`src/rtl/rr_mux4.sv`:
```
// Four-to-one round-robin merging mux: four valid/ready sources onto one
// registered output stream tagged with the source channel in out_sel.
module rr_mux4 #(
    parameter int WIDTH = 4,
    parameter int CNT_W = 8
) (
    input  logic             clk,
    input  logic             rst,
    input  logic [3:0]       in_valid,
    output logic [3:0]       in_ready,
    input  logic [WIDTH-1:0] in_a,
    input  logic [WIDTH-1:0] in_b,
    input  logic [WIDTH-1:0] in_c,
    input  logic [WIDTH-1:0] in_d,
    output logic             out_valid,
    input  logic             out_ready,
    output logic [WIDTH-1:0] out_data,
    output logic [1:0]       out_sel,
    output logic [CNT_W-1:0] beat_cnt
);

    logic [1:0]       ptr_q, ptr_d;
    logic             out_valid_q, out_valid_d;
    logic [WIDTH-1:0] out_data_q, out_data_d;
    logic [1:0]       out_sel_q, out_sel_d;
    logic [CNT_W-1:0] beat_cnt_q, beat_cnt_d;

    logic             load;
    logic             grant_any;
    logic [1:0]       grant_idx;
    logic [1:0]       cand;
    logic [3:0]       grant;
    logic [WIDTH-1:0] grant_data;

    // The output register is free when empty or when its beat leaves this cycle.
    assign load = !out_valid_q || out_ready;

    always_comb begin
        // NOTE: every variable gets a default before any branch, so no latch is inferred.
        grant_any = 1'b0;
        grant_idx = ptr_q;
        cand      = ptr_q;
        // Scanning from the far end lets the channel nearest ptr win by overwriting.
        for (int i = 3; i >= 0; i--) begin
            cand = ptr_q + 2'(i);
            if (in_valid[cand]) begin
                grant_any = 1'b1;
                grant_idx = cand;
            end
        end
    end

    assign grant    = grant_any ? (4'b0001 << grant_idx) : 4'b0000;
    assign in_ready = (load && !rst) ? grant : 4'b0000;

    always_comb begin
        grant_data = in_a;
        case (grant_idx)
            2'd0:    grant_data = in_a;
            2'd1:    grant_data = in_b;
            2'd2:    grant_data = in_c;
            default: grant_data = in_d;
        endcase
    end

    always_comb begin
        ptr_d       = ptr_q;
        out_valid_d = out_valid_q;
        out_data_d  = out_data_q;
        out_sel_d   = out_sel_q;
        beat_cnt_d  = beat_cnt_q;
        if (load) begin
            if (grant_any) begin
                out_valid_d = 1'b1;
                out_data_d  = grant_data;
                out_sel_d   = grant_idx;
                ptr_d       = grant_idx + 2'd1;
                beat_cnt_d  = beat_cnt_q + CNT_W'(1);
            end else begin
                out_valid_d = 1'b0;
            end
        end
    end

    always_ff @(posedge clk) begin
        // NOTE: sequential state uses non-blocking assignment so all registers update together.
        if (rst) begin
            ptr_q       <= 2'd0;
            out_valid_q <= 1'b0;
            out_data_q  <= '0;
            out_sel_q   <= 2'd0;
            beat_cnt_q  <= '0;
        end else begin
            ptr_q       <= ptr_d;
            out_valid_q <= out_valid_d;
            out_data_q  <= out_data_d;
            out_sel_q   <= out_sel_d;
            beat_cnt_q  <= beat_cnt_d;
        end
    end

    assign out_valid = out_valid_q;
    assign out_data  = out_data_q;
    assign out_sel   = out_sel_q;
    assign beat_cnt  = beat_cnt_q;

endmodule

```
`config.mk`:
```
export PLATFORM = ihp-sg13g2
export DESIGN_NAME = rr_mux4
export DESIGN_NICKNAME = d
export VERILOG_FILES = /design/src/rtl/rr_mux4.sv
export SDC_FILE = /design/constraint.sdc
export NUM_CORES = 1
export LEC_CHECK = 0
export ABC_AREA = 1
export BUFFER_PORTS_ARGS = -buffer_cell sg13g2_buf_4
export CAP_MARGIN = 10
export CORE_UTILIZATION = 40
export DETAILED_ROUTE_END_ITERATION = 10
export HOLD_SLACK_MARGIN = 0.06
export PLACE_DENSITY = 0.62
export SYNTH_ARGS = -nofsm -noshare
export SYNTH_HDL_FRONTEND = slang
export SYNTH_SLANG_ARGS = --single-unit
```
`constraint.sdc`:
```
create_clock -name clk -period 1.53 [get_ports clk]
set_input_delay 0.2295 -clock clk [delete_from_list [all_inputs] [get_ports clk]]
set_output_delay 0.2295 -clock clk [all_outputs]
set_load 0.005 [all_outputs]
```
==> results of run 1 <==
==> worst max path at each step <==
stage                     cells after the start  slack (ns)           to
after floorplan                              12        0.32  in_ready[0]
after global placement                       12        0.09  in_ready[0]
after detailed placement                      9        0.02  in_ready[1]
after CTS                                    13       -0.03  in_ready[0]
after global routing                         12       -0.16  in_ready[2]
final                                        12       -0.05  in_ready[0]
==> sequential cells by signal (all words and copies together) (netlist names) <==
signal	cells
out_valid	1
ptr_q	2
out_sel	2
beat_cnt	8
out_data	4
==> metrics by stage <==
stage,std cells,cell area [µm²]
6_report,260,3280
5_1_grt,260,3280
4_1_cts,256,3170
3_5_place_dp,227,2860
3_3_place_gp,227,2860
2_1_floorplan,180,2260
==> routing by layer <==
layer	wire (µm)	vias to the layer above	track usage [%]	part of all wire, %
Metal2	2940	577	15.8	56
Metal5	0	-	0	0
Metal3	2180	24	9.82	42
Metal4	138	0	0	2.6
Metal1	-	713	-	-
==> cell families after synthesis <==
logic type	synth area share, %
other	0.339
AOI/OAI and AO/OA	7.62
xor gates and xnor gates	2.71
buffers and inverters	6.86
DFF	38.9
and+or+nand+nor	43.6
==> Yosys cell counts (2+ instances only) <==
master / n
nor2_2: 4
xnor2_1: 3
nand2b_1: 2
nor3_1: 7
nor2b_2: 2
dfrbpq_1: 17
o21ai_1: 4
inv_1: 11
nor2_1: 22
and2_1: 3
nand2_2: 10
nand3_1: 17
a21oi_1: 14
nand2_1: 27
nor2b_1: 12
==> layout by cell type (no fill, tap or decap), types with 13 or more instances in the layout <==
cell,count
nand3_1,17
nor2_1,14
tiehi,17
a21oi_1,13
nand2_2,20
buf_1,27
nand2_1,17
dfrbpq_1,15
buf_4,46
==> layout make-up <==
cell class                 instances  area (µm²)  area share (%)
clock buffer                       5        72.6            2.21
clock inverter                     3        16.3           0.498
inverter                          13        88.9            2.71
multi-input combinational        130        1240            37.9
sequential                        17         836            25.5
tie                               17         123            3.76
timing repair buffer              75         898            27.4
==> critical path, stage by stage, from the launching register on <==
cell and delay [ns]:
dfrbpq_2 0.26, xnor2_1 0.13, buf_2 0.11, and2_2 0.12, nor2_2 0.05, nand2_2 0.05
nand2_2 0.06, nand2_2 0.04, nand2_2 0.08, nor2_2 0.08, inv_2 0.04, nor2_2 0.07
buf_8 0.09
==> repair_timing <==
| item | 4_1_cts | 5_1_grt |
|---|---|---|
| setup buffers | 21 | 7 |
| pin swaps | 11 | 7 |
| endpoints found under the hold margin | 0 | 0 |
| gates cloned | 0 | 0 |
| gates resized for setup | 18 | 18 |
| endpoints found under the setup margin | 4 | 13 |
==> report_power, final <==
group	total, mW	switching [mW]	internal (mW)
clock	0.232	0.106	0.126
combinational	1.61	0.847	0.767
sequential	0.828	0.0667	0.761
total	2.67	1.02	1.65
==> results by group, run 1 <==
Status
  • Status: complete, but fails checks
  • Failing checks: negative setup slack

Synthesis
  • Area contributors post-synth: dfrbpq_1, nand2_1, nor2_1
  • Post-Syn Instances: 164
  • Predominant post-synthesis flop cell: dfrbpq_1
  • Top-area cell type share of the netlist area: 38.9%
  • Yosys warns: 1
  • Netlist cell types: 24
  • Seq cells post-synth: 17
  • Yosys top cell by area: dfrbpq_1
  • Avg Inst Size Synth: 13.1 µm²
  • Mapped cell area: 2140 µm²
  • Register area share after synthesis: 38.9%

Drt
  • Initial DRT Pass Iterations: 4
  • 1st-iter DRT viols: 79
  • DR vias/cell: 5.05
  • DRT antenna net count: 0
  • Via count: 1314
  • DRC: 0
  • WL final: 5260 µm
  • DR WL/cell: 20.2 µm

Job
  • Max_cap viols: 0

Global routing
  • Total grt overflow: 0
  • Largest net degree at the start of global routing: 9
  • Initial antenna violation count: 0
  • Gr usage total: 6.22%
  • First-pass GRT wire length: 8320 µm
  • Vias in the first global route: 1358

STA
  • Slew Viols, Final: 0
  • Setup TNS Final: -0.166 ns
  • Final Hold Fails: 0
  • Finish-stage setup viols: 4
  • Pins over their fanout limit: 0
  • PnR worst setup slack: -0.0496 ns
  • Clock skew: 0.00232 ns
  • Fmax: 0.633 GHz
  • Hold WS: 0.196 ns
  • Crit share post-route: 103%
  • Max_slew headroom: 91.8%
  • Worst-Margin Slew: 0.206 ns
  • Tmin final: 1.58 ns
  • RSZ-0062 raised after global routing: yes

Setup path
  • Critical path type: flip-flop to primary output
  • R2R setup slack: 0.02 ns
  • Reg-to-Reg End: out_data[2]$_SDFFE_PP0P_
  • RR Startpoint: ptr_q[0]$_SDFFE_PP0P_
  • Arrival @ worst endpoint: 1.35 ns
  • Critical path peak fanout: 7
  • Critical Path Sink Type: primary output
  • FF-to-FF path depth: 15
  • CP startpoint: ptr_q[0]$_SDFFE_PP0P_
  • Setup crit start kind: flip-flop
  • Critical path data required time: 1.30 ns

Die
  • Starting Density: 43.5%
  • Core Region: 4930 µm²
  • Site Rows: 18
  • I/O Pins: 42
  • DIE AREA: 11700 µm²
  • TAP cells: 0
  • Die Wd: 108 µm
  • Die Ht: 108 µm

Pwr
  • Pwr Density: 816 nW/µm²
  • Peak VDD IR: 11000 µV
  • P_leak: 125 nW
  • Final Power: 2.67 mW

Hold path
  • Worst hold start: rst
  • Worst Hold Class: input port to flip-flop
  • Worst hold path cell count: 2
  • Min-Delay Endpoint: out_sel[0]$_SDFFE_PP0P_

Final layout
  • Final Util: 66.5%
  • ANT cells: 0
  • Filler cells: 270
  • Area Growth Syn to Fin: 53.0%
  • Fin nets: 282
  • Layout cell share with drive strength beyond 1: 37.7%

Place
  • Hpwl dp: 3950 µm
  • GP Congestion: 0.549
  • Post-place setup slack: 0.0245 ns
  • Number of I/O port buffers: 41

Clocking
  • CTS tree: done
  • CTS clk-pin slew, worst paths: 0.04 ns
  • Number of H-tree levels: 2
  • Clock sinks: 17
  • Root Buffer: buf_4
  • Worst-Skew Late Latency: 0.18 ns
  • CTS buffer count: 5
  • CTS Buffer Depth: 2
  • Cts hold-fix bufs: 0
(Power assumes the default switching activity.)
==> inputs of run 2 (changes only) <==
==> constraint.sdc (replaced) <==
create_clock -name clk -period 2.02 [get_ports clk]
set_input_delay 0.303 -clock clk [delete_from_list [all_inputs] [get_ports clk]]
set_output_delay 0.303 -clock clk [all_outputs]
set_load 0.005 [all_outputs]
==> run 2 against run 1 <==
  * The flow now finishes without violations
  * Critical path depth unchanged
  * Clock skew increased by 0.00082 ns
  * Core utilization decreased by 6.7 points
  * Count of clock-buffer cells in the layout unchanged
  * Combinational power decreased by 44%
==> results by group, run 2 (synthesized netlist as in run 1, its figures left out) <==
Clocking
  • CTS buffer count: 5
  • CTS Buffer Depth: 2
  • Worst-Skew Late Latency: 0.18 ns
  • CTS clk-pin slew, worst paths: 0.04 ns
  • Clock sinks: 17
  • Number of H-tree levels: 2
  • Root Buffer: buf_4
  • CTS tree: done

Status
  • Status: finished clean

STA
  • Pins over their fanout limit: 0
  • Crit share post-route: 90.7%
  • Fmax: 0.546 GHz
  • Tmin final: 1.83 ns
  • Setup TNS Final: 0 ns
  • Max_slew headroom: 92.2%
  • RSZ-0062 raised after global routing: no
  • Hold WS: 0.270 ns
  • Final Hold Fails: 0
  • Worst-Margin Slew: 0.195 ns
  • Clock skew: 0.00314 ns
  • Slew Viols, Final: 0
  • Finish-stage setup viols: 0

Final layout
  • Design area: 2950 µm²
  • Most common cell after layout, fill and taps aside: buf_4
  • Area Growth Syn to Fin: 37.7%
  • Max FFs per register: 8
  • Filler cells: 280
  • ANT cells: 0
  • Most frequent cells in the layout: buf_4, nand2_1, nor2_1, nand3_1, tiehi
  • Fin nets: 257
  • Layout cell share with drive strength beyond 1: 28.5%
  • Fin cells: 235

Drt
  • DR vias/cell: 5.00
  • DR WL/cell: 19.1 µm
  • Via count: 1175
  • DR WL Metal4: 16 µm
  • WL final: 4500 µm
  • 1st-iter DRT viols: 43
  • Metal2 WL: 2310 µm
  • Initial DRT Pass Iterations: 4
  • Wire length on Metal3: 2170 µm
  • DRC: 0
  • DRT antenna net count: 0

Pwr
  • Pwr Density: 577 nW/µm²
  • P_leak: 142 nW
  • Peak VDD IR: 5590 µV
  • Final Power: 1.70 mW

Place
  • Hpwl dp: 3850 µm
  • Placed cells: 223
  • Number of I/O port buffers: 41
  • Dpl cell area: 2830 µm²
  • GP Congestion: 0.549

Die
  • Site Rows: 18
  • Die Ht: 108 µm
  • TAP cells: 0
  • Starting Density: 43.5%
  • I/O Pins: 42
  • DIE AREA: 11700 µm²
  • Core Region: 4930 µm²
  • Die Wd: 108 µm

Global routing
  • Initial antenna violation count: 0
  • Largest net degree at the start of global routing: 9
  • Total grt overflow: 0
  • Vias in the first global route: 1247
  • Gr usage total: 5.57%
  • First-pass GRT wire length: 7220 µm

Setup path
  • Critical Path Sink Type: primary output
  • Most used cell, CP: nand2_1
  • Critical path peak fanout: 7
  • CP max stage delay: 0.24 ns
  • Critical path data required time: 1.72 ns
  • Critical path type: flip-flop to primary output
  • Slowest cell on crit path: dfrbpq_2
  • Arrival @ worst endpoint: 1.53 ns
  • CP Cell Sequence: buf_2 -> xnor2_1 -> nand2_1 -> o21ai_1 -> nand2b_1 -> nand2_1 -> nand2_1 -> nand2_2 -> buf_1 -> nand2_2 -> nor2_1 -> buf_4
  • Setup crit start kind: flip-flop

Hold path
  • Worst Hold Class: input port to flip-flop

Job
  • Max_cap viols: 0
==> run 2: path summary, 6_finish.rpt <==
check	from	to	slack, ns	depth (start not counted)
max	ptr_q[0]$_SDFFE_PP0P_	in_ready[2]	0.19	12
min	rst	out_sel[0]$_SDFFE_PP0P_	0.27	2
max reg2reg	ptr_q[0]$_SDFFE_PP0P_	out_data[3]$_SDFFE_PP0P_	0.48	11
min reg2reg	out_sel[0]$_SDFFE_PP0P_	out_sel[0]$_SDFFE_PP0P_	0.31	2
==> run 2: area by class of cell <==
class	count	area, µm²	area share [%]
Clock buffer	5	72.6	2.46
Clock inverter	3	16.3	0.554
Inverter	13	85.3	2.89
Multi-Input combinational cell	130	1160	39.2
Sequential cell	17	835	28.3
Tie cell	17	123	4.18
Timing Repair Buffer	50	662	22.4
==> run 2: report_power, final <==
part,internal [mW],switching (mW),total [mW]
Sequential,0.575,0.0463,0.621
Combinational,0.392,0.511,0.903
Clock,0.0953,0.0815,0.177
Total,1.06,0.639,1.70
==> run 2: worst max-delay path, delay by kind of cell, from the launching register on <==
family	cells	cell delay (ns)
xor gates and xnor gates	1	0.13
and+or+nand+nor	7	0.52
buffers and inverters	3	0.38
DFF	1	0.24
AOI/OAI and AO/OA	1	0.06
==> run 2: through the flow <==
stage / util (%) / worst slack (ns)
5_1_grt: 59.8 / 0.0137
3_3_place_gp: 57.4 / 0.375
4_1_cts: 59.2 / 0.100
2_1_floorplan: - / 0.725
3_5_place_dp: 57.4 / 0.318
6_report: 59.8 / 0.187
==> run 2: routing by layer <==
metal | track usage (%) | part of all wire (%)
Metal2 | 12.8 | 51
Metal3 | 9.79 | 48
Metal4 | 0 | 0.36
Metal5 | 0 | 0
==> run 2: repair_timing <==
item	4_1_cts	5_1_grt
resized for setup	0	2
hold endpoints to repair	0	0
hold buffers	0	0
setup buffers	0	4
setup endpoints to repair	0	3
==> inputs of run 3 (changes only) <==
--- a/config.mk
+++ b/config.mk
@@ -8,6 +8,8 @@
 export ABC_AREA = 1
 export BUFFER_PORTS_ARGS = -buffer_cell sg13g2_buf_4
 export CAP_MARGIN = 10
+export CORE_ASPECT_RATIO = 1.2
+export CORE_MARGIN = 22
 export CORE_UTILIZATION = 40
 export DETAILED_ROUTE_END_ITERATION = 10
 export HOLD_SLACK_MARGIN = 0.06
==> constraint.sdc (replaced) <==
create_clock -name clk -period 1.9 [get_ports clk]
set_input_delay 0.285 -clock clk [delete_from_list [all_inputs] [get_ports clk]]
set_output_delay 0.285 -clock clk [all_outputs]
set_load 0.005 [all_outputs]
==> run 3 against run 2 <==
  * Wire length is 3.0% higher
  * Critical path type unchanged
  * Highest routed layer unchanged
  * Count of clock-buffer cells in the layout stayed put
  * Via count is 2.9% higher
==> results by group, run 3 (synthesized netlist as in run 1, its figures left out) <==
Clocking
  • CTS buffer count: 5
  • Number of H-tree levels: 2
  • CTS Buffer Depth: 2
  • CTS tree: done
  • Root Buffer: buf_4
  • CTS clk-pin slew, worst paths: 0.04 ns
  • Clock sinks: 17
  • Worst-Skew Late Latency: 0.18 ns

Setup path
  • Critical Path Sink Type: primary output
  • Kind of cell adding the most delay to the critical path: simple AND/OR/NAND/NOR gates
  • CP Cell Sequence: buf_1 -> nor2_1 -> nor3_1 -> nand2b_1 -> nand2_1 -> nand2_1 -> nand2_2 -> buf_2 -> nor3_1 -> buf_4
  • Critical path data required time: 1.62 ns
  • CP max stage delay: 0.25 ns
  • Critical path peak fanout: 7
  • Number of cells on the critical path: 10
  • Critical path type: flip-flop to primary output
  • Slowest cell on crit path: dfrbpq_2
  • Critical path buffers and inverters: 3
  • Setup crit start kind: flip-flop
  • Arrival @ worst endpoint: 1.44 ns
  • FF-to-FF path depth: 13

Final layout
  • Filler cells: 329
  • ANT cells: 0
  • Fin cells: 235
  • Fin nets: 257
  • Most frequent cells in the layout: buf_4, nand2_1, nor2_1, nand3_1, tiehi
  • Max FFs per register: 8
  • Most common cell after layout, fill and taps aside: buf_4
  • FF+latch area: 835 µm²
  • Layout cell share with drive strength beyond 1: 29.4%
  • Area Growth Syn to Fin: 38.2%
  • Multi-input combinational cell area: 1160 µm²
  • Final Util: 55.9%

Hold path
  • Worst hold path cell count: 2
  • Worst Hold Class: flip-flop to flip-flop

Global routing
  • Vias in the first global route: 1255
  • Initial antenna violation count: 0
  • Gr usage total: 5.05%
  • Largest net degree at the start of global routing: 9
  • First-pass GRT wire length: 7600 µm
  • Total grt overflow: 0

Die
  • Starting Density: 40.5%
  • Core Region: 5300 µm²
  • DIE AREA: 13800 µm²
  • I/O Pins: 42
  • Die Ht: 124 µm
  • Site Rows: 21
  • Die Wd: 111 µm
  • TAP cells: 0

Place
  • Post-place setup slack: 0.212 ns
  • Placed cells: 224
  • Hpwl dp: 3950 µm
  • Number of I/O port buffers: 41
  • GP Congestion: 0.517

Drt
  • Metal2 WL: 2750 µm
  • DRC: 0
  • Wire length on Metal3: 1790 µm
  • DR vias/cell: 5.14
  • DR WL Metal4: 96 µm
  • Initial DRT Pass Iterations: 4
  • WL final: 4630 µm
  • DRT antenna net count: 0
  • 1st-iter DRT viols: 38
  • Via count: 1209
  • DR WL/cell: 19.7 µm

STA
  • Crit share post-route: 90.9%
  • PnR worst setup slack: 0.174 ns
  • Fmax: 0.579 GHz
  • Slew Viols, Final: 0
  • Pins over their fanout limit: 0
  • Max_slew headroom: 90.5%
  • Finish-stage setup viols: 0
  • Clock skew: 0.00373 ns
  • Worst-Margin Slew: 0.237 ns
  • Setup TNS Final: 0 ns
  • Tmin final: 1.73 ns
  • Final Hold Fails: 0

Pwr
  • Pwr Density: 610 nW/µm²
  • Peak VDD IR: 4090 µV
  • P_leak: 159 nW

Status
  • Status: finished clean

Job
  • Max_cap viols: 0
==> run 3: what timing repair did <==
action,CTS,global route
setup buffers,0,3
resized for setup,1,4
setup endpoints to repair,1,4
hold buffers,0,0
==> run 3: power breakdown <==
group | total [mW] | switching (mW) | internal [mW]
sequential | 0.662 | 0.0505 | 0.611
combinational | 0.956 | 0.538 | 0.418
clock | 0.187 | 0.0858 | 0.101
total | 1.81 | 0.674 | 1.13
==> run 3: layer usage <==
layer / track usage (%) / vias up / share of wire, %
Metal5: 0 / - / 0
Metal4: 0 / 0 / 2.1
Metal3: 6.87 / 21 / 39
Metal2: 14.3 / 522 / 59
Metal1: - / 666 / -
==> run 3: worst min-delay path, delay by kind of cell (launching register included) <==
kind,cells,cell delay [ns]
flip-flops,1,0.18
AO/OA/AOI/OAI,1,0.06
AND/OR/NAND/NOR,1,0.04
==> run 3: metrics by stage <==
step / total power, mW / hold WS, ns / cell area (µm²)
5_1_grt: 1.96 / 0.333 / 2960
6_report: 1.81 / 0.320 / 2960
2_1_floorplan: 1.31 / 0.291 / 2260
3_3_place_gp: 1.57 / 0.314 / 2840
3_5_place_dp: 1.59 / 0.306 / 2840
4_1_cts: 1.78 / 0.320 / 2930
==> run 3: cell type report <==
type | count | share of cell area, %
repair buffers | 50 | 22.4
tie cells | 17 | 4.17
clock inverters | 3 | 0.551
inverters | 13 | 3.00
multi-input cells | 130 | 39.3
flip-flops and latches | 17 | 28.2
clock buffers | 5 | 2.45
==> run 3: path summary, 6_finish.rpt <==
path / startpoint / end / slack [ns]
min reg2reg: out_sel[0]$_SDFFE_PP0P_ / out_sel[0]$_SDFFE_PP0P_ / 0.32
max reg2reg: ptr_q[0]$_SDFFE_PP0P_ / out_data[1]$_SDFFE_PP0P_ / 0.36
max: ptr_q[0]$_SDFFE_PP0P_ / in_ready[1] / 0.17
min: out_sel[0]$_SDFFE_PP0P_ / out_sel[0]$_SDFFE_PP0P_ / 0.32
